This design was run with a modified .lib file in place of the original IHP SG13G2 PDK's. Gate delays, capacitances and power were changed (see the excerpt below), so these are not the results of the original IHP SG13G2. The PDK's .lef, .gds and wire RC files are unchanged.

==> config.mk <==
export PLATFORM = ihp-sg13g2
export DESIGN_NAME = mb_bps_gen
export DESIGN_NICKNAME = d
export VERILOG_FILES = /design/src/rtl/mb_bps_gen_pkg.sv /design/src/rtl/mb_tick_div.sv /design/src/rtl/mb_bps_gen.sv
export SDC_FILE = /design/constraint.sdc
export NUM_CORES = 1
export LEC_CHECK = 0
export ABC_AREA = 1
export BUFFER_PORTS_ARGS = -buffer_cell sg13g2_buf_4
export CAP_MARGIN = 20
export CORE_MARGIN = 22
export CORE_UTILIZATION = 28
export CTS_CLUSTER_SIZE = 4
export DETAILED_ROUTE_END_ITERATION = 16
export GPL_ROUTABILITY_DRIVEN = 0
export LIB_FILES = /design/modified/sg13g2_stdcell_typ_1p20V_25C.lib
export PLACE_DENSITY = 0.54
export REMOVE_ABC_BUFFERS = 1
export SETUP_SLACK_MARGIN = 0.2
export SKIP_LAST_GASP = 1
export SYNTH_ARGS = -nofsm -noshare
export SYNTH_HDL_FRONTEND = slang
export SYNTH_SLANG_ARGS = --single-unit
export TNS_END_PERCENT = 10
==> constraint.sdc <==
create_clock -name clk -period 1.9 [get_ports clk]
set_input_delay 0.38 -clock clk [delete_from_list [all_inputs] [get_ports clk]]
set_output_delay 0.38 -clock clk [all_outputs]
set_load 0.05 [all_outputs]
==> src/rtl/mb_bps_gen_pkg.sv <==
// mb_pkg: shared defaults and reset-divisor helper for the Modbus bit-timing generator.
package mb_pkg;
   localparam int unsigned DIV_W_DEF      = 16;
   localparam int unsigned OVS_DEF        = 16;
   localparam int unsigned FRAME_BITS_DEF = 10;

   function automatic int unsigned bps_div(input int unsigned clk_frq, input int unsigned bps);
      return clk_frq / bps;
   endfunction
endpackage

==> src/rtl/mb_tick_div.sv <==
// mb_tick_div: 0..lim counter with synchronous clear, enable and a registered terminal-count tick.
module mb_tick_div #(
   parameter int unsigned W = 16
) (
   input  logic         clk,
   input  logic         rst,
   input  logic         clr,
   input  logic         en,
   input  logic [W-1:0] lim,
   output logic [W-1:0] cnt,
   output logic         tick
);
   // tick ignores clr so a terminal count coinciding with a clear still emits its pulse
   always_ff @(posedge clk) begin
      if (rst) begin
         cnt  <= '0;
         tick <= 1'b0;
      end else begin
         tick <= en && cnt == lim;
         cnt  <= clr ? '0 : !en ? cnt : cnt == lim ? '0 : cnt + W'(1);
      end
   end
endmodule

==> src/rtl/mb_bps_gen.sv <==
// mb_bps_gen: programmable baud/bit-timing generator with oversample, mid-bit and end-of-bit ticks
// plus a frame-position counter for the Modbus UART serialisers.
module mb_bps_gen
   import mb_pkg::*;
#(
   parameter int unsigned CLK_FRQ    = 50_000_000,
   parameter int unsigned BPS_DEF    = 115200,
   parameter int unsigned DIV_W      = DIV_W_DEF,
   parameter int unsigned OVS        = OVS_DEF,
   parameter int unsigned FRAME_BITS = FRAME_BITS_DEF
) (
   input  logic             clk,
   input  logic             rst,
   input  logic             bps_start,
   input  logic             cfg_we,
   input  logic [DIV_W-1:0] cfg_div,
   output logic             busy,
   output logic             ovs_tick,
   output logic             mid_tick,
   output logic             bit_tick,
   output logic [3:0]       bit_idx,
   output logic             frame_done,
   output logic             cfg_err
);
   localparam logic [DIV_W-1:0] DIV_RST = DIV_W'(bps_div(CLK_FRQ, BPS_DEF));
   localparam logic [DIV_W-1:0] DIV_MIN = DIV_W'(2 * OVS);
   localparam int unsigned      OVS_SH  = $clog2(OVS);
   localparam logic [5:0]       OVS_N   = 6'(OVS);
   localparam logic [3:0]       LAST    = 4'(FRAME_BITS - 1);

   logic [DIV_W-1:0] div, act_div, ovs_div, bps_lim, ovs_lim, bps_cnt, ovs_cnt;
   logic [5:0]       ovs_num;
   logic             run, wrap, ovs_en, ovs_hit;

   // act_div freezes the divisor for a whole run; config writes only apply at the next start
   assign run     = busy & bps_start;
   assign ovs_div = act_div >> OVS_SH;
   assign bps_lim = act_div - DIV_W'(1);
   assign ovs_lim = ovs_div - DIV_W'(1);
   assign wrap    = run && bps_cnt == bps_lim;
   assign ovs_en  = run && ovs_num != OVS_N;
   assign ovs_hit = ovs_en && ovs_cnt == ovs_lim;

   mb_tick_div #(.W(DIV_W)) u_bit (
      .clk (clk),
      .rst (rst),
      .clr (!run),
      .en  (run),
      .lim (bps_lim),
      .cnt (bps_cnt),
      .tick(bit_tick)
   );

   mb_tick_div #(.W(DIV_W)) u_ovs (
      .clk (clk),
      .rst (rst),
      .clr (!run || wrap),
      .en  (ovs_en),
      .lim (ovs_lim),
      .cnt (ovs_cnt),
      .tick(ovs_tick)
   );

   always_ff @(posedge clk) begin
      if (rst) begin
         div        <= DIV_RST;
         act_div    <= DIV_RST;
         busy       <= 1'b0;
         mid_tick   <= 1'b0;
         bit_idx    <= 4'd0;
         frame_done <= 1'b0;
         cfg_err    <= 1'b0;
         ovs_num    <= 6'd0;
      end else begin
         busy <= bps_start;
         if (cfg_we && !busy && cfg_div >= DIV_MIN) div <= cfg_div;
         cfg_err <= cfg_we && (busy || cfg_div < DIV_MIN);
         if (!busy) act_div <= div;
         mid_tick   <= run && bps_cnt == (act_div >> 1);
         frame_done <= wrap && bit_idx == LAST;
         bit_idx    <= !run ? 4'd0 : wrap ? (bit_idx == LAST ? 4'd0 : bit_idx + 4'd1) : bit_idx;
         ovs_num    <= (!run || wrap) ? 6'd0 : ovs_hit ? ovs_num + 6'd1 : ovs_num;
      end
   end
endmodule

==> ihp-sg13g2_excerpts/config.mk <==
# From ihp-sg13g2/config.mk (excerpt)
# A value set with ?= is a default, which the design's own settings replace.
export DONT_USE_CELLS += \
sg13g2_lgcp_1 \
sg13g2_sighold \
sg13g2_slgcp_1 \
sg13g2_dfrbp_2
export IO_PLACER_V ?= Metal2
export IO_PLACER_H ?= Metal3
export CORE_MARGIN ?= 17.5
export PLACE_DENSITY ?= 0.65
export MIN_ROUTING_LAYER    ?= Metal2
export MAX_ROUTING_LAYER    ?= Metal5
==> ihp-sg13g2_excerpts/tech.lef <==
# From ihp-sg13g2/lef/sg13g2_tech.lef (excerpt)
LAYER Metal1
  TYPE ROUTING ;
  DIRECTION HORIZONTAL ;
  PITCH 0.42 ;
  WIDTH 0.16 ;
END Metal1
LAYER Metal2
  TYPE ROUTING ;
  DIRECTION VERTICAL ;
  PITCH 0.48 ;
  WIDTH 0.20 ;
END Metal2
LAYER Metal3
  TYPE ROUTING ;
  DIRECTION HORIZONTAL ;
  PITCH 0.42 ;
  WIDTH 0.20 ;
END Metal3
LAYER Metal4
  TYPE ROUTING ;
  DIRECTION VERTICAL ;
  PITCH 0.48 ;
  WIDTH 0.20 ;
END Metal4
LAYER Metal5
  TYPE ROUTING ;
  DIRECTION HORIZONTAL ;
  PITCH 0.42 ;
  WIDTH 0.20 ;
END Metal5
# From ihp-sg13g2/lef/sg13g2_stdcell.lef (excerpt)
SITE CoreSite
  CLASS CORE ;
  SIZE 0.48 BY 3.78 ;
END CoreSite
==> ihp-sg13g2_excerpts/setRC.tcl <==
# From ihp-sg13g2/setRC.tcl (excerpt)
# kohm/um and pF/um, for estimates until the routed wires are extracted.
set_layer_rc -layer Metal2 -resistance 2.53519E-03 -capacitance 1.69121E-04
set_layer_rc -layer Metal3 -resistance 1.54329E-03 -capacitance 1.82832E-04
set_layer_rc -layer Metal4 -resistance 6.31424E-04 -capacitance 1.66454E-04
set_layer_rc -layer Metal5 -resistance 6.84051E-04 -capacitance 8.57431E-05
set_wire_rc -signal -resistance 2.07259E-03 -capacitance 1.73072E-04
set_wire_rc -clock -resistance 2.48603E-03 -capacitance 1.44812E-04
==> ihp-sg13g2_excerpts/modified/cells.lib <==
/* modified .lib: these are not the original PDK's values */
/* Excerpt of the modified library that the flow read. Cells: for some kinds of gate, the type with
   the most total area after synthesis of the first run. Some cells of the worst setup path after
   synthesis of the first run are included. Delay tables are given for some arcs of that path, cut
   to the rows and columns near its slews and loads. The other tables are samples, cut to their
   first index points. Everything else is left out. */
/* /design/modified/sg13g2_stdcell_typ_1p20V_25C.lib (modified) */
library (sg13g2_stdcell_typ_1p20V_25C) {
  delay_model : table_lookup;
  capacitive_load_unit (1,pf);
  leakage_power_unit : "1pW";
  time_unit : "1ns";
  voltage_unit : "1V";
  nom_voltage : 1.2;
  power_lut_template (POWER_7x7ds1) {
    variable_1 : input_transition_time;
    variable_2 : total_output_net_capacitance;
  }
  lu_table_template (TIMING_DELAY_7x7ds1) {
    variable_1 : input_net_transition;
    variable_2 : total_output_net_capacitance;
  }
  power_lut_template (passive_POWER_7x1ds1) {
    variable_1 : input_transition_time;
  }
  cell (sg13g2_a21oi_1) {
    area : 9.072;
    cell_leakage_power : 52.6594;
    pin (Y) {
      direction : "output";
      function : "!((A1*A2)+B1)";
      internal_power () {
        related_pin : "B1";
        rise_power (POWER_7x7ds1) {
          index_1 ("0.0186, 0.0966");
          index_2 ("0.001, 0.0234");
          values ( \
            "0.0030426, 0.00364966", \
            "0.00296195, 0.00331201" \
          );
        }
      }
    }
    pin (A1) {
      direction : "input";
      capacitance : 0.00409893;
      rise_capacitance : 0.00406085;
      fall_capacitance : 0.00413701;
    }
    pin (A2) {
      direction : "input";
      capacitance : 0.00414731;
      rise_capacitance : 0.00421032;
      fall_capacitance : 0.0040843;
    }
    pin (B1) {
      direction : "input";
      capacitance : 0.00391447;
      rise_capacitance : 0.00401037;
      fall_capacitance : 0.00381859;
    }
  }
  cell (sg13g2_a21oi_2) {
    area : 14.5152;
    pin (Y) {
      direction : "output";
      function : "!((A1*A2)+B1)";
      timing () {
        related_pin : "A1";
        timing_sense : negative_unate;
        timing_type : combinational;
        cell_fall (TIMING_DELAY_7x7ds1) {
          index_1 ("0.0186, 0.0966");
          index_2 ("0.001, 0.0468");
          values ( \
            "0.0281537, 0.104231", \
            "0.0497046, 0.137015" \
          );
        }
      }
    }
    pin (A1) {
      direction : "input";
      capacitance : 0.00790573;
      rise_capacitance : 0.00783103;
      fall_capacitance : 0.00798043;
    }
    pin (A2) {
      direction : "input";
      capacitance : 0.00826918;
      rise_capacitance : 0.00839305;
      fall_capacitance : 0.00814531;
    }
    pin (B1) {
      direction : "input";
      capacitance : 0.00767055;
      rise_capacitance : 0.00786304;
      fall_capacitance : 0.00747804;
    }
  }
  cell (sg13g2_and2_1) {
    area : 9.072;
    cell_leakage_power : 55.044;
    pin (X) {
      direction : "output";
      function : "(A*B)";
    }
    pin (A) {
      direction : "input";
      capacitance : 0.00269511;
      rise_capacitance : 0.00269703;
      fall_capacitance : 0.00269318;
    }
    pin (B) {
      direction : "input";
      capacitance : 0.00268829;
      rise_capacitance : 0.00274487;
      fall_capacitance : 0.0026317;
    }
  }
  cell (sg13g2_and2_2) {
    area : 10.8864;
    pin (X) {
      direction : "output";
      function : "(A*B)";
      timing () {
        related_pin : "B";
        timing_sense : positive_unate;
        timing_type : combinational;
        cell_rise (TIMING_DELAY_7x7ds1) {
          index_1 ("0.0186, 0.0966, 0.174");
          index_2 ("0.001, 0.0468");
          values ( \
            "0.0691054, 0.131374", \
            "0.0959888, 0.158822", \
            "0.115686, 0.179924" \
          );
        }
      }
    }
    pin (A) {
      direction : "input";
      capacitance : 0.00269096;
      rise_capacitance : 0.0026952;
      fall_capacitance : 0.00268671;
    }
    pin (B) {
      direction : "input";
      capacitance : 0.00270641;
      rise_capacitance : 0.00276809;
      fall_capacitance : 0.00264473;
    }
  }
  cell (sg13g2_buf_8) {
    area : 23.5872;
    cell_leakage_power : 394.833;
    pin (X) {
      direction : "output";
      function : "A";
      timing () {
        related_pin : "A";
        timing_sense : positive_unate;
        timing_type : combinational;
        cell_rise (TIMING_DELAY_7x7ds1) {
          index_1 ("0.0186, 0.0966");
          index_2 ("0.001, 0.1872, 0.312");
          values ( \
            "0.079336, 0.18277, 0.245061", \
            "0.133023, 0.238127, 0.300206" \
          );
        }
      }
    }
    pin (A) {
      direction : "input";
      capacitance : 0.00950802;
      rise_capacitance : 0.00966682;
      fall_capacitance : 0.00934922;
    }
  }
  cell (sg13g2_dfrbpq_1) {
    area : 48.9888;
    cell_leakage_power : 275.679;
    pin (Q) {
      direction : "output";
      function : "IQ";
      timing () {
        related_pin : "CLK";
        timing_sense : non_unate;
        timing_type : rising_edge;
        cell_fall (TIMING_DELAY_7x7ds1) {
          index_1 ("0.0186, 0.0966");
          index_2 ("0.001, 0.0234");
          values ( \
            "0.174342, 0.236303", \
            "0.21684, 0.278944" \
          );
        }
      }
    }
    pin (CLK) {
      direction : "input";
      capacitance : 0.00279738;
      rise_capacitance : 0.00299904;
      fall_capacitance : 0.0025621;
      internal_power () {
        rise_power (passive_POWER_7x1ds1) {
          index_1 ("0.0186, 0.0966");
          values ( \
            "0.0163493, 0.0157775" \
          );
        }
      }
    }
    pin (D) {
      direction : "input";
      capacitance : 0.00143382;
      rise_capacitance : 0.00142363;
      fall_capacitance : 0.00144402;
    }
    pin (RESET_B) {
      direction : "input";
      capacitance : 0.00513753;
      rise_capacitance : 0.00514756;
      fall_capacitance : 0.00512916;
    }
    ff (IQ,IQN) {
      clear : "RESET_B'";
      clocked_on : "CLK";
      next_state : "D";
    }
  }
  cell (sg13g2_inv_1) {
    area : 5.4432;
    cell_leakage_power : 35.2818;
    pin (Y) {
      direction : "output";
      function : "!(A)";
    }
    pin (A) {
      direction : "input";
      capacitance : 0.0028101;
      rise_capacitance : 0.00286082;
      fall_capacitance : 0.0027594;
    }
  }
  cell (sg13g2_inv_8) {
    area : 18.144;
    pin (Y) {
      direction : "output";
      function : "!(A)";
      timing () {
        related_pin : "A";
        timing_sense : negative_unate;
        timing_type : combinational;
        cell_rise (TIMING_DELAY_7x7ds1) {
          index_1 ("0.0186, 0.0966, 0.174");
          index_2 ("0.001, 0.1872");
          values ( \
            "0.0158417, 0.0820891", \
            "0.0291481, 0.123205", \
            "0.0355052, 0.155843" \
          );
        }
      }
    }
    pin (A) {
      direction : "input";
      capacitance : 0.0220017;
      rise_capacitance : 0.0223951;
      fall_capacitance : 0.0216083;
    }
  }
  cell (sg13g2_nand2_1) {
    area : 7.2576;
    cell_leakage_power : 60.9342;
    pin (Y) {
      direction : "output";
      function : "!(A*B)";
      internal_power () {
        related_pin : "B";
        rise_power (POWER_7x7ds1) {
          index_1 ("0.0186, 0.0966, 0.174");
          index_2 ("0.001, 0.0234");
          values ( \
            "0.00209078, 0.00224892", \
            "0.00192727, 0.00210301", \
            "0.00205197, 0.00203692" \
          );
        }
      }
    }
    pin (A) {
      direction : "input";
      capacitance : 0.00328996;
      rise_capacitance : 0.00333751;
      fall_capacitance : 0.00324241;
    }
    pin (B) {
      direction : "input";
      capacitance : 0.00339506;
      rise_capacitance : 0.00352947;
      fall_capacitance : 0.00326063;
    }
  }
  cell (sg13g2_nand4_1) {
    area : 10.8864;
    pin (Y) {
      direction : "output";
      function : "!(A*B*C*D)";
      timing () {
        related_pin : "A";
        timing_sense : negative_unate;
        timing_type : combinational;
        cell_fall (TIMING_DELAY_7x7ds1) {
          index_1 ("0.0966, 0.174, 0.3294");
          index_2 ("0.001, 0.0234, 0.039");
          values ( \
            "0.0799524, 0.258721, 0.376766", \
            "0.0976349, 0.290635, 0.409424", \
            "0.122942, 0.348311, 0.473009" \
          );
        }
      }
    }
    pin (A) {
      direction : "input";
      capacitance : 0.00327297;
      rise_capacitance : 0.00330882;
      fall_capacitance : 0.00323712;
    }
    pin (B) {
      direction : "input";
      capacitance : 0.00343179;
      rise_capacitance : 0.00354196;
      fall_capacitance : 0.00332161;
    }
    pin (C) {
      direction : "input";
      capacitance : 0.00345314;
      rise_capacitance : 0.0035778;
      fall_capacitance : 0.00332848;
    }
    pin (D) {
      direction : "input";
      capacitance : 0.00341925;
      rise_capacitance : 0.00355825;
      fall_capacitance : 0.00328026;
    }
  }
  cell (sg13g2_nor2_1) {
    area : 7.2576;
    cell_leakage_power : 71.3142;
    pin (Y) {
      direction : "output";
      function : "!(A+B)";
    }
    pin (A) {
      direction : "input";
      capacitance : 0.00383126;
      rise_capacitance : 0.00379535;
      fall_capacitance : 0.00386717;
    }
    pin (B) {
      direction : "input";
      capacitance : 0.00367802;
      rise_capacitance : 0.00377089;
      fall_capacitance : 0.00358513;
    }
  }
  cell (sg13g2_nor2_2) {
    area : 10.8864;
    pin (Y) {
      direction : "output";
      function : "!(A+B)";
      timing () {
        related_pin : "B";
        timing_sense : negative_unate;
        timing_type : combinational;
        cell_rise (TIMING_DELAY_7x7ds1) {
          index_1 ("0.0966, 0.174, 0.3294");
          index_2 ("0.001, 0.0234");
          values ( \
            "0.0505532, 0.130577", \
            "0.0609031, 0.158381", \
            "0.0752566, 0.200897" \
          );
        }
      }
    }
    pin (A) {
      direction : "input";
      capacitance : 0.00731218;
      rise_capacitance : 0.00725458;
      fall_capacitance : 0.00736979;
    }
    pin (B) {
      direction : "input";
      capacitance : 0.00706144;
      rise_capacitance : 0.00724641;
      fall_capacitance : 0.00687646;
    }
  }
  cell (sg13g2_o21ai_1) {
    area : 9.072;
    cell_leakage_power : 55.7216;
    pin (Y) {
      direction : "output";
      function : "!((A1+A2)*B1)";
      timing () {
        related_pin : "A1";
        timing_sense : negative_unate;
        timing_type : combinational;
        cell_rise (TIMING_DELAY_7x7ds1) {
          index_1 ("0.0186, 0.0966, 0.174");
          index_2 ("0.001, 0.0234");
          values ( \
            "0.0989254, 0.330968", \
            "0.141115, 0.378927", \
            "0.168548, 0.419972" \
          );
        }
      }
    }
    pin (A1) {
      direction : "input";
      capacitance : 0.00475389;
      rise_capacitance : 0.00488449;
      fall_capacitance : 0.00462328;
    }
    pin (A2) {
      direction : "input";
      capacitance : 0.00471025;
      rise_capacitance : 0.00497383;
      fall_capacitance : 0.00444666;
    }
    pin (B1) {
      direction : "input";
      capacitance : 0.00452558;
      rise_capacitance : 0.00465246;
      fall_capacitance : 0.00439869;
    }
  }
  cell (sg13g2_tiehi) {
    area : 7.2576;
    cell_leakage_power : 33.0977;
    pin (L_HI) {
      direction : "output";
      function : "1";
    }
  }
  cell (sg13g2_xnor2_1) {
    area : 14.5152;
    cell_leakage_power : 95.4358;
    pin (Y) {
      direction : "output";
      function : "!(A^B)";
      timing () {
        related_pin : "A";
        timing_sense : non_unate;
        timing_type : combinational;
        cell_rise (TIMING_DELAY_7x7ds1) {
          index_1 ("0.0186, 0.0966");
          index_2 ("0.001, 0.0234");
          values ( \
            "0.0647314, 0.221834", \
            "0.097506, 0.260114" \
          );
        }
      }
    }
    pin (A) {
      direction : "input";
      capacitance : 0.00798294;
      rise_capacitance : 0.00803007;
      fall_capacitance : 0.00793581;
    }
    pin (B) {
      direction : "input";
      capacitance : 0.0072254;
      rise_capacitance : 0.00725565;
      fall_capacitance : 0.00719515;
    }
  }
}
Results with the modified .lib:
After elaboration in Yosys (flattened, before gate mapping)
Index checks and enable logic that the tools add are counted.
{"block": "word_totals", "wordCells": 44, "register_bits": 80, "input_bits": 20, "output_inout_bits": 10}
{"block": "op_classes", "add_sub_neg": 6, "bitwise_logic": 2, "n_eq_ne": 5, "n_lt_le_gt_ge": 2, "n_reduce_logical": 15, "mux": 2}
{"operator": "16-bit by 1-bit adder with 16-bit output, second input constant", "count": 2}
{"operator": "16-bit equality test", "count": 2}
{"operator": "16-bit by 15-bit equality test with 1-bit output", "count": 1}
{"operator": "16-bit by 6-bit >= comparator with 1-bit output, second input constant", "count": 1}
{"operator": "16-bit by 6-bit less-than comparator with 1-bit output, second input constant", "count": 1}
{"operator": "16-bit two-way mux", "count": 1}
{"operator": "16-bit by 1-bit subtractor with 16-bit output, second input constant", "count": 1}
{"operator": "12-bit by 1-bit subtractor with 13-bit output, second input constant", "count": 1}
{"operator": "1-bit logical AND", "count": 8}
{"operator": "6-bit by 1-bit adder with 6-bit output, second input constant", "count": 1}
{"operator": "6-bit by 5-bit inequality test with 1-bit output, second input constant", "count": 1}
{"operator": "4-bit by 1-bit adder with 4-bit output, second input constant", "count": 1}
{"operator": "4-bit equality test, second input constant", "count": 1}
{"operator": "4-bit two-way mux", "count": 1}
{"operator": "2-bit OR reduction", "count": 2}
{"operator": "3-bit OR reduction", "count": 1}
{"operator": "1-bit zero test", "count": 2}
{"operator": "1-bit logical OR", "count": 2}
{"operator": "1-bit AND", "count": 1}
{"operator": "1-bit inverter", "count": 1}

Longest topological paths before layout
Gate-level depths: netlist of the first run.
{"block": "depth", "ltp_word": 5, "depth_mapped": 19, "ltp_nobuf": 17}

Modules after synthesis
A second synthesis of the first run with hierarchy kept.
{"block": "hier_totals", "cells_unflattened": 783, "area_unflattened_um2": 9897.1}
{"mod": "mb_bps_gen", "n_inst": 1, "cells_each": 523, "seq_area_each_um2": 2253.5, "area_per_inst_um2": 6206.8}
{"mod": "mb_tick_div", "n_inst": 2, "cells_each": 130, "seq_area_each_um2": 832.8, "area_per_inst_um2": 1845.1}

Worst setup path after synthesis of the first run
No wires, ideal clock.
{"block": "synth_timing", "path_kind": "flip-flop to flip-flop", "from": "register act_div[8]", "to": "register ovs_num[4]", "path_stages_with_launch": 15, "n_path_buf": 3, "setup_ps": 134, "required_ps": 1766, "synth_period_minus_slack_ps": 2008, "path_slack_ps": -108, "arrival_time_ps": 1874, "path_cell_list": "dfrbpq_1 -> buf_8 -> inv_8 -> nand4_1 -> nor2_2 -> nand4_1 -> nor2_2 -> nand3_1 -> nand3_1 -> and2_2 -> buf_8 -> nand3_1 -> buf_8 -> nand2_2 -> a21oi_2"}
{"block": "synth_via", "elab_chain_len": 5, "elab_cells_between_ends": 8, "cone_classes": "add/sub: 2; eq/ne: 2; reduce/logical: 4"}
{"element": "start: declaration", "line": "mb_bps_gen.sv:31", "source": "logic [DIV_W-1:0] div, act_div, ovs_div, bps_lim, ovs_lim, bps_cnt, ovs_cnt;"}
{"element": "start signal: assignment", "line": "mb_bps_gen.sv:78", "source": "if (!busy) act_div <= div;"}
{"element": "16-bit by 1-bit subtractor with 16-bit output", "line": "mb_bps_gen.sv:38", "source": "assign bps_lim = act_div - DIV_W'(1);"}
{"element": "16-bit equality test", "line": "mb_bps_gen.sv:40", "source": "assign wrap = run && bps_cnt == bps_lim;"}
{"element": "1-bit logical AND", "line": "mb_bps_gen.sv:40"}
{"element": "1-bit logical OR", "line": "mb_bps_gen.sv:82", "source": "ovs_num <= (!run || wrap) ? 6'd0 : ovs_hit ? ovs_num + 6'd1 : ovs_num;"}
{"element": "2-bit OR reduction (no source line)"}
{"element": "end signal: assignment", "line": "mb_bps_gen.sv:82"}
{"element": "end: declaration", "line": "mb_bps_gen.sv:32", "source": "logic [5:0] ovs_num;"}
Several ways; a longest one is shown, not always the timed one.
A chain may end at the register's enable or synchronous reset.

Worst setup path in the final report of the first run
{"block": "layout_timing", "from": "register act_div[5]", "to": "register u_ovs.cnt[7]"}
{"block": "layout_via", "elab_chain_len": 5, "elab_cells_between_ends": 8, "cone_classes": "add/sub: 2; eq/ne: 2; mux: 1; reduce/logical: 3"}
{"element": "16-bit by 1-bit subtractor with 16-bit output", "line": "mb_bps_gen.sv:38"}
{"element": "16-bit equality test", "line": "mb_bps_gen.sv:40"}
{"element": "1-bit logical AND", "line": "mb_bps_gen.sv:40"}
{"element": "1-bit logical OR", "line": "mb_bps_gen.sv:57", "source": ".clr (!run || wrap),"}
{"element": "2-bit OR reduction (no source line)"}
{"element": "end signal: assignment", "line": "mb_tick_div.sv:20", "source": "cnt <= clr ? '0 : !en ? cnt : cnt == lim ? '0 : cnt + W'(1);"}
{"element": "end: declaration", "line": "mb_tick_div.sv:10", "source": "output logic [W-1:0] cnt,"}
Several ways; a longest one is shown, not always the timed one.

The excerpt's cells in the synthesized netlist of the first run
{"cell_type": "dfrbpq_1", "count": 80, "area_um2": 3919.1}
{"cell_type": "nand2_1", "count": 162, "area_um2": 1175.7}
{"cell_type": "a21oi_1", "count": 72, "area_um2": 653.2}
{"cell_type": "inv_1", "count": 82, "area_um2": 446.3}
{"cell_type": "nor2_1", "count": 57, "area_um2": 413.7}
{"cell_type": "xnor2_1", "count": 22, "area_um2": 319.3}
{"cell_type": "o21ai_1", "count": 34, "area_um2": 308.4}
{"cell_type": "buf_8", "count": 12, "area_um2": 283.0}
{"cell_type": "nand4_1", "count": 17, "area_um2": 185.1}
{"cell_type": "a21oi_2", "count": 6, "area_um2": 87.1}
{"cell_type": "nor2_2", "count": 4, "area_um2": 43.5}
{"cell_type": "and2_1", "count": 3, "area_um2": 27.2}
{"cell_type": "inv_8", "count": 1, "area_um2": 18.1}
{"cell_type": "and2_2", "count": 1, "area_um2": 10.9}
{"cell_type": "tiehi", "count": 1, "area_um2": 7.3}
{"cell_type": "other types (18)", "count": 151, "area_um2": 1445.9}
{"cell_type": "all cells", "count": 705, "area_um2": 9344.0}

Slew, load and delay along the worst setup path after synthesis of the first run
No wires, ideal clock.
{"block": "synth_launch", "path_kind": "flip-flop to flip-flop", "launch_clk_at_ns": 0.0000}
{"cell_type": "dfrbpq_1", "pins": "CLK to Q", "edge_in_out": "rise to fall", "input_transition_ns": 0.0000, "fanout": 1, "load_pF": 0.0094, "cell_delay_ns": 0.1873}
{"cell_type": "buf_8", "pins": "A to X", "edge_in_out": "fall to fall", "input_transition_ns": 0.0434, "fanout": 7, "load_pF": 0.0426, "cell_delay_ns": 0.1272}
{"cell_type": "inv_8", "pins": "A to Y", "edge_in_out": "fall to rise", "input_transition_ns": 0.0456, "fanout": 3, "load_pF": 0.0113, "cell_delay_ns": 0.0246}
{"cell_type": "nand4_1", "pins": "D to Y", "edge_in_out": "rise to fall", "input_transition_ns": 0.0179, "fanout": 5, "load_pF": 0.0202, "cell_delay_ns": 0.2262}
{"cell_type": "nor2_2", "pins": "B to Y", "edge_in_out": "fall to rise", "input_transition_ns": 0.2427, "fanout": 5, "load_pF": 0.0166, "cell_delay_ns": 0.1438}
{"cell_type": "nand4_1", "pins": "A to Y", "edge_in_out": "rise to fall", "input_transition_ns": 0.1210, "fanout": 4, "load_pF": 0.0167, "cell_delay_ns": 0.2139}
{"cell_type": "nor2_2", "pins": "B to Y", "edge_in_out": "fall to rise", "input_transition_ns": 0.2123, "fanout": 4, "load_pF": 0.0164, "cell_delay_ns": 0.1364}
{"cell_type": "nand3_1", "pins": "A to Y", "edge_in_out": "rise to fall", "input_transition_ns": 0.1147, "fanout": 5, "load_pF": 0.0166, "cell_delay_ns": 0.1722}
{"cell_type": "nand3_1", "pins": "B to Y", "edge_in_out": "fall to rise", "input_transition_ns": 0.1600, "fanout": 2, "load_pF": 0.0063, "cell_delay_ns": 0.0884}
{"cell_type": "and2_2", "pins": "B to X", "edge_in_out": "rise to rise", "input_transition_ns": 0.0662, "fanout": 1, "load_pF": 0.0097, "cell_delay_ns": 0.0974}
{"cell_type": "buf_8", "pins": "A to X", "edge_in_out": "rise to rise", "input_transition_ns": 0.0314, "fanout": 8, "load_pF": 0.0318, "cell_delay_ns": 0.1053}
{"cell_type": "nand3_1", "pins": "C to Y", "edge_in_out": "rise to fall", "input_transition_ns": 0.0423, "fanout": 1, "load_pF": 0.0094, "cell_delay_ns": 0.1114}
{"cell_type": "buf_8", "pins": "A to X", "edge_in_out": "fall to fall", "input_transition_ns": 0.1120, "fanout": 6, "load_pF": 0.0376, "cell_delay_ns": 0.1680}
{"cell_type": "nand2_2", "pins": "A to Y", "edge_in_out": "fall to rise", "input_transition_ns": 0.0464, "fanout": 1, "load_pF": 0.0078, "cell_delay_ns": 0.0367}
{"cell_type": "a21oi_2", "pins": "A1 to Y", "edge_in_out": "rise to fall", "input_transition_ns": 0.0393, "fanout": 1, "load_pF": 0.0014, "cell_delay_ns": 0.0346}
{"block": "synth_capture", "arrival_time_ns": 1.8736, "required_ns": 1.7657, "path_slack_ns": -0.1079}

Results with the modified .lib:
==> impl_metrics.ini, run 1 <==
[yosys]
post-synth-top-count-cell = nand2_1
syn-mean-instance-area_um2 = 13.3
synth.area.top_cells = dfrbpq_1, nand2_1, a21oi_1
yosysTopAreaCell = dfrbpq_1
synth-seq-cells = 80
yosysSeqAreaShare_pct = 41.9
ys_dominant_reg_cell = dfrbpq_1
synth-xor-area-share_pct = 3.73
synth_mux_area_share_pct = 0
synth_comb_area_leader = simple AND/OR/NAND/NOR gates
synthSimpleGateAreaFrac_pct = 32.1
netlist.area_leader.share_pct = 41.9
yosysUniqueCellTypes = 33
synth_warnings = 1
synthTopCellsByCount = nand2_1, inv_1, dfrbpq_1
syn_area_um2 = 9340
synth_compound_area_share_pct = 12.2
synthCells = 705

[clock_tree]
cts_max_level = 4
clockRootBuffer = buf_8
cts_sinks = 80
path_clk_slew_ns = 0.05
clockBufferDepth = 2
clk_latency_ns = 0.48
numCtsBuffers = 17
tritoncts = done

[drt]
first_iter_violations = 132
metal3_length_um = 8020
wl_per_cell_um = 18.9
wl_metal2_um = 9290
viasPerCell = 5.12
metal4_length_um = 457
drt-total-wl_um = 17800
ant_nets = 0
drt_first_pass_iters = 4
dr_total_vias = 4820
route.detailed.drc = 0

[floorplanning]
start_util_pct = 28.2
taps = 0
die_h_um = 227
die_area_um2 = 51400
chipWidth_um = 227
ios = 30
core_area_um2 = 33100
fp-row-count = 48

[global_route]
grt_max_degree = 17
grt_first_pass_wirelength_um = 28700
overflow = 0
grt_pass1_vias = 4918
track_usage_pct = 4.82
antenna_found_initial = 0

[status]
status = finished with violations
violations = fanout limit, setup timing

[finish]
final_util_pct = 36.1
ff_latch_area_um2 = 3920
multiInputGateArea_um2 = 4520
fillers = 2207
nNetsFinal = 963
n_antenna_cell = 0
synthToLayoutAreaGrowth_pct = 27.9
fin_area_um2 = 11900
drive_gt1_share_pct = 10.6

[critical_path]
cp-end-kind = flop
rr_endpoint = u_ovs.cnt[7]
ff2ff_path_depth = 16
critPathMaxStageDelay_ns = 0.22
crit_chain = nor2_2, nand4_1, nor2_2, buf_2, nand3_1, nor2_1, nand3_1, nand2_1, nand2_1, nand2_1, nand2_2, nor2_2, nand2_2, buf_8, nand3_1, a21oi_1
path_max_fanout = 8
rrSetupSlack_ns = -0.15
crit_family = simple AND/OR/NAND/NOR gates
cp.required_ns = 2.24
crit_slowest_cell = dfrbpq_2
arrival_ns = 2.39
startpoint_type = flop
path_class = reg2reg
r2r-start = act_div[5]
cp_num_buf_inv = 2

[power_and_ir_drop]
leakage_uw = 0.783
power_density_nw_per_um2 = 500
switching_share_pct = 13.4
pwr-share-seq_pct = 57.5
clkPwrFrac_pct = 36.7
total_power_uw = 5980
vdd_drop_max_v = 0.00865
power.switching_uw = 799
p_comb_share_pct = 5.8
p_int_uw = 5180

[sta]
slew_viol_final = 0
timing.final.crit_share_pct = 108
relSlewSlack_pct = 87.0
hold_ws_ns = 0.0876
setup_viol_count_final = 45
tns_ns = -4.65
skew_ns = 0.00701
timing.fmax_ghz = 0.489
rsz0062_at_grt = true
period_needed_ns = 2.05
setup_ws_ns = -0.146
tightest_slew_ns = 0.326
hold_viol = 0
drv_fanout = 1

[hold_path]
min_from = cfg_we
whs_endpoint = cfg_err
hold_class = in2reg
hold_depth = 3

[placed_design]
hpwl_um = 14400
dpl_cell_area_um2 = 11000
port-buffer-count = 29

[job]
max-cap-violations = 0
routing by layer:
| metal | track usage (%) | up-vias | part of all wire, % |
|---|---|---|---|
| Metal2 | 11.4 | 2018 | 52 |
| Metal3 | 8.24 | 51 | 45 |
| Metal4 | 0 | 0 | 2.6 |
| Metal5 | 0 | - | 0 |
| Metal1 | - | 2751 | - |
metrics by stage:
step	setup slack, ns	instances
floorplan	-0.358	755
global placement	-0.204	911
detailed placement	-0.165	911
CTS	-0.150	930
global route	-0.358	941
finish	-0.146	941
worst reg2reg max path: cells and delay by family, from the launching register on:
kind | cells | stage delay, ns
simple gates | 13 | 1.33
buf+inv | 2 | 0.32
flops | 1 | 0.22
compound gates | 1 | 0.06
kinds of logic after synthesis:
family / count (synthesis)
buf+inv: 115
flops: 80
simple gates: 365
compound gates: 120
other cells: 1
xor+xnor: 24
registers in the layout (all words and copies together) (netlist names):
name / count
u_bit.tick: 1
cfg_err: 1
u_bit.cnt: 16
mid_tick: 1
act_div: 16
ovs_num: 6
u_ovs.cnt: 16
u_ovs.tick: 1
frame_done: 1
bit_idx: 4
div: 16
busy: 1
cell usage in the layout (no fill, tap or decap), types with 3 or more instances in the layout:
master | synthesis | final
nand2b_1 | 6 | 6
buf_4 | 4 | 30
nor2b_1 | 7 | 6
buf_16 | 0 | 19
buf_8 | 12 | 8
nor2_2 | 4 | 7
nor3_1 | 22 | 21
a21oi_1 | 72 | 72
nand2_2 | 10 | 11
nand2_1 | 162 | 161
a22oi_1 | 5 | 5
and2_1 | 3 | 3
a21oi_2 | 6 | 6
nor4_1 | 5 | 5
nand3_1 | 67 | 67
o21ai_1 | 34 | 34
inv_1 | 82 | 82
nor2_1 | 57 | 54
dfrbpq_1 | 80 | 78
nand4_1 | 17 | 17
buf_2 | 1 | 9
buf_1 | 12 | 120
xnor2_1 | 22 | 22
tiehi | 1 | 80
worst max path at each step:
stage | depth (start not counted) | endpoint | slack (ns) | from
after detailed placement | 18 | ovs_num[3] | -0.16 | act_div[4]
final | 16 | u_ovs.cnt[7] | -0.15 | act_div[5]
after global placement | 18 | ovs_num[3] | -0.20 | act_div[4]
after floorplan | 7 | ovs_num[0] | -0.36 | busy
after global routing | 16 | u_ovs.cnt[7] | -0.36 | act_div[5]
after CTS | 13 | u_bit.cnt[10] | -0.15 | act_div[4]
final cells by class:
type / count / area share [%]
Multi-Input combinational cell: 509 / 37.8
Sequential cell: 80 / 32.8
Tie cell: 80 / 4.86
Inverter: 86 / 4.10
Clock buffer: 17 / 6.27
Timing Repair Buffer: 169 / 14.1
power by group through the flow:
| stage | Combinational [uW] | Clock (uW) | Sequential (uW) |
|---|---|---|---|
| floorplan | 183 | 0 | 3490 |
| global placement | 341 | 0 | 3480 |
| detailed placement | 342 | 0 | 3480 |
| CTS | 348 | 2240 | 3430 |
| global route | 391 | 2310 | 3440 |
| finish | 350 | 2190 | 3440 |
timing repair:
| item | CTS | global route |
|---|---|---|
| cloned | 0 | 0 |
| endpoints found under the setup margin | 46 | 46 |
| resized for setup | 7 | 8 |
| setup buffers | 2 | 11 |
| hold buffers | 0 | 0 |
| pin swaps | 6 | 11 |
Power figures use the tool's default switching activity.
==> inputs of run 2 (changes only) <==
CELL_PAD_IN_SITES_DETAIL_PLACEMENT = 0   (was not set)
CELL_PAD_IN_SITES_GLOBAL_PLACEMENT = 1   (was not set)
PLACE_DENSITY = 0.64   (was 0.54)
Results with the modified .lib:
==> impl_metrics.ini, run 2 (synthesis gave the netlist of run 1 again) <==
[clock_tree]
cts_max_level = 4
cts_sinks = 80
cts_hold_buf = 0
clockRootBuffer = buf_8
path_clk_slew_ns = 0.05
numCtsBuffers = 17
tritoncts = done
clk_latency_ns = 0.47
clockBufferDepth = 2

[hold_path]
hold_class = in2reg

[power_and_ir_drop]
power.switching_uw = 801
clkPwrFrac_pct = 36.6
switching_share_pct = 13.4
p_comb_share_pct = 5.8
pwr-share-seq_pct = 57.5
power_density_nw_per_um2 = 498
total_power_uw = 5980
leakage_uw = 0.777
p_int_uw = 5180
vdd_drop_max_v = 0.0203

[global_route]
overflow = 0
track_usage_pct = 5.16
grt_max_degree = 17
grt_first_pass_wirelength_um = 30800
antenna_found_initial = 0
grt_pass1_vias = 5059

[floorplanning]
die_h_um = 227
ios = 30
start_util_pct = 28.2
die_area_um2 = 51400
fp-row-count = 48
taps = 0
core_area_um2 = 33100
chipWidth_um = 227

[drt]
route.detailed.drc = 0
ant_nets = 0
dr_total_vias = 4886
viasPerCell = 5.20
drt_first_pass_iters = 4
wl_per_cell_um = 20.1
drt-total-wl_um = 18900
first_iter_violations = 126

[critical_path]
cp_num_buf_inv = 2
path_class = reg2reg
startpoint_type = flop
path_max_fanout = 6
crit_slowest_cell = dfrbpq_2
arrival_ns = 2.39
crit_chain = nor2_2, nand4_1, nor2_2, buf_1, nand3_1, nor2_1, nand3_1, nand2_1, nand2_1, nand2_2, nand2_2, nor2_2, nand3_1, buf_8, nand2_2, a21oi_2
cp-end-kind = flop
crit_family = simple AND/OR/NAND/NOR gates
cp.required_ns = 2.24
critPathMaxStageDelay_ns = 0.22

[sta]
timing.final.crit_share_pct = 108
skew_ns = 0.00660
relSlewSlack_pct = 87.8
setup_ws_ns = -0.146
drv_fanout = 1
hold_ws_ns = 0.0967
rsz0062_at_grt = true
period_needed_ns = 2.05
hold_viol = 0
slew_viol_final = 0
setup_viol_count_final = 45
timing.fmax_ghz = 0.489
tightest_slew_ns = 0.305

[finish]
nNetsFinal = 962
synthToLayoutAreaGrowth_pct = 28.6
final_cell_mix = nand2_1, buf_1, inv_1, tiehi, dfrbpq_1
drive_gt1_share_pct = 11.8
n_antenna_cell = 0
fillers = 2233
layout_commonest_cell = nand2_1

[status]
status = finished with violations
violations = fanout limit, setup timing

[placed_design]
hpwl_um = 15400
port-buffer-count = 29

[job]
max-cap-violations = 0
[run 2: cell count changes in the layout (fill, tap and decap cells not counted), sizes merged]
| cell | before | now |
|---|---|---|
| buf | 186 | 185 |
[run 2: path summary, 6_finish.rpt]
path,startpoint,end,slack (ns),cells past startpoint
max,act_div[4],ovs_num[1],-0.15,16
min,cfg_we,cfg_err,0.1,3
max reg2reg,act_div[4],ovs_num[1],-0.15,16
min reg2reg,div[15],div[15],0.32,2
[run 2: per-layer routing]
layer	part of all wire, %	vias to the layer above	track usage (%)	routed length, um
Metal3	46	52	8.58	8590
Metal1	-	2755	-	-
Metal5	0	-	0	0
Metal4	1.4	0	0	258
Metal2	53	2079	12.5	10000
[run 2: through the flow]
step	setup WS [ns]	setup TNS, ns	utilization [%]	instance area [um^2]	std cells
after floorplan	-0.358	-9.65	-	9480	755
after global placement	-0.196	-7.05	33.4	11000	915
after detailed placement	-0.173	-5.86	33.4	11000	915
after CTS	-0.166	-5.44	35.9	11900	936
after global routing	-0.341	-14.26	36.3	12000	940
final	-0.146	-4.74	36.3	12000	940
[run 2: worst reg2reg max path: stages (launching register included)]
cell and delay [ns]:
dfrbpq_2 0.22, nor2_2 0.07, nand4_1 0.22, nor2_2 0.14, buf_1 0.15, nand3_1 0.15
nor2_1 0.09, nand3_1 0.14, nand2_1 0.08, nand2_1 0.08, nand2_2 0.05, nand2_2 0.05
nor2_2 0.10, nand3_1 0.13, buf_8 0.17, nand2_2 0.04, a21oi_2 0.04
[run 2: area by class of cell]
cell class                      instances  area [um^2]  share of cell area (%)
Multi-Input combinational cell        509         4570                    38.1
Sequential cell                        80         3920                    32.7
Timing Repair Buffer                  168         1700                    14.1
Clock buffer                           17          749                    6.24
Tie cell                               80          581                    4.83
Inverter                               86          490                    4.08
[run 2: power groups by stage]
stage                     Combinational, uW  Sequential (uW)  Clock (uW)
after detailed placement                338             3490           0
after floorplan                         183             3490           0
after CTS                               343             3440        2240
after global routing                    390             3440        2310
final                                   349             3440        2190
after global placement                  338             3490           0
[run 2: what timing repair did]
| action | 4_1_cts | 5_1_grt |
|---|---|---|
| pin swaps | 4 | 10 |
| setup endpoints to repair | 45 | 45 |
| setup buffers | 4 | 4 |
| resized for setup | 8 | 17 |
==> inputs of run 3 (changes only) <==
CORE_MARGIN = 24   (was 22)
MAX_ROUTING_LAYER = Metal4   (was not set)
PLACE_DENSITY = 0.59   (was 0.64)
Results with the modified .lib:
==> impl_metrics.ini, run 3 (synthesis gave the netlist of run 1 again) <==
[drt]
wl_per_cell_um = 20.5
dr_total_vias = 4928
drt_first_pass_iters = 4
drt-total-wl_um = 19200
route.detailed.drc = 0
ant_nets = 0
viasPerCell = 5.24
first_iter_violations = 188

[global_route]
grt_pass1_vias = 5102
overflow = 0
grt_max_degree = 17
grt_first_pass_wirelength_um = 31500
antenna_found_initial = 0
track_usage_pct = 6.87

[critical_path]
cp-end-kind = flop
crit_chain = nor2_2, nand4_1, buf_4, nor2_2, buf_1, nand4_1, nand2_1, nand2_1, nand2_1, nand3_1, nor2b_1, nand3_1, nand2_2, buf_8, buf_8, a21oi_1
path_common_cell = nand2_1
path_max_fanout = 8
crit_slowest_cell = dfrbpq_2
critPathMaxStageDelay_ns = 0.22
path_class = reg2reg
cp_num_buf_inv = 4
startpoint_type = flop
arrival_ns = 2.44
cp.required_ns = 2.24
crit_family = simple AND/OR/NAND/NOR gates

[finish]
n_antenna_cell = 0
ff_latch_area_um2 = 3920
final_cell_mix = nand2_1, buf_1, inv_1, tiehi, dfrbpq_1
nNetsFinal = 962
fillers = 2145
synthToLayoutAreaGrowth_pct = 27.4
multiInputGateArea_um2 = 4550
layout_commonest_cell = nand2_1
drive_gt1_share_pct = 11.0

[sta]
skew_ns = 0.0144
hold_viol = 0
drv_fanout = 1
period_needed_ns = 2.10
relSlewSlack_pct = 83.8
setup_ws_ns = -0.198
setup_viol_count_final = 44
rsz0062_at_grt = true
timing.final.crit_share_pct = 110
tightest_slew_ns = 0.407
timing.fmax_ghz = 0.477
slew_viol_final = 0
tns_ns = -7.20

[power_and_ir_drop]
leakage_uw = 0.760
power_density_nw_per_um2 = 501
total_power_uw = 5960
vdd_drop_max_v = 0.0179

[clock_tree]
clockBufferDepth = 2
clk_latency_ns = 0.47
tritoncts = done
cts_max_level = 4
path_clk_slew_ns = 0.05
clockRootBuffer = buf_8
numCtsBuffers = 17
cts_sinks = 80

[job]
max-cap-violations = 0

[floorplanning]
chipWidth_um = 231
fp-row-count = 47
start_util_pct = 28.8
die_h_um = 231
die_area_um2 = 53200
taps = 0
core_area_um2 = 32400
ios = 30

[hold_path]
hold_class = in2reg

[placed_design]
hpwl_um = 15900
port-buffer-count = 29

[status]
status = finished with violations
violations = fanout limit, setup timing
-- run 3: changes by cell type in the layout (fill, tap and decap cells not counted), moves of 3 or more --
cell     before  now
nand2_2      15   12
nand2_1     157  160
nor3_1       15   18
nor3_2        8    5
-- run 3: stage by stage --
stage | cells | instance area [um^2] | hold WS, ns | setup slack [ns] | utilization (%)
6_report | 940 | 11900 | 0.0972 | -0.198 | 36.7
4_1_cts | 935 | 11800 | 0.0578 | -0.209 | 36.5
5_1_grt | 940 | 11900 | 0.0548 | -0.386 | 36.7
3_5_place_dp | 916 | 11000 | 0.307 | -0.374 | 34.0
2_1_floorplan | 755 | 9480 | 0.294 | -0.358 | -
3_3_place_gp | 916 | 11000 | 0.306 | -0.330 | 34.0
-- run 3: final timing paths --
kind / start / end / slack [ns] / depth (start not counted)
worst max-delay path: act_div[5] / u_ovs.cnt[2] / -0.20 / 16
worst min-delay path: rst / busy / 0.1 / 2
worst min register to register: div[6] / div[6] / 0.32 / 2
worst max register to register: act_div[5] / u_ovs.cnt[2] / -0.20 / 16
-- run 3: worst reg2reg max path, delay by kind of cell, from the launching register on --
family                 cells  stage delay (ns)
AOI/OAI and AO/OA          1             0.03
buffers and inverters      4             0.60
DFF                        1             0.22
and+or+nand+nor           11             1.12
-- run 3: metal layers --
metal,vias to the layer above,GRT usage (%),wire [um]
Metal5,-,-,0
Metal4,0,0,442
Metal3,51,8.20,8500
Metal2,2120,12.0,10300
Metal1,2757,-,-
-- run 3: what timing repair did --
item / 4_1_cts / 5_1_grt
gates resized for setup: 7 / 7
setup buffers: 2 / 5
endpoints found under the setup margin: 45 / 47
pin swaps: 3 / 4
hold buffers: 0 / 0
-- run 3: report_power, final --
part	internal (uW)	switching, uW
sequential	3410	23.1
combinational	147	195
clock	1610	572
total	5170	791
-- run 3: final cells by class --
class	instances	share of cell area, %
multi-input combinational	509	38.2
sequential	80	32.9
timing repair buffer	168	13.6
clock buffer	17	6.29
tie	80	4.88
inverter	86	4.11
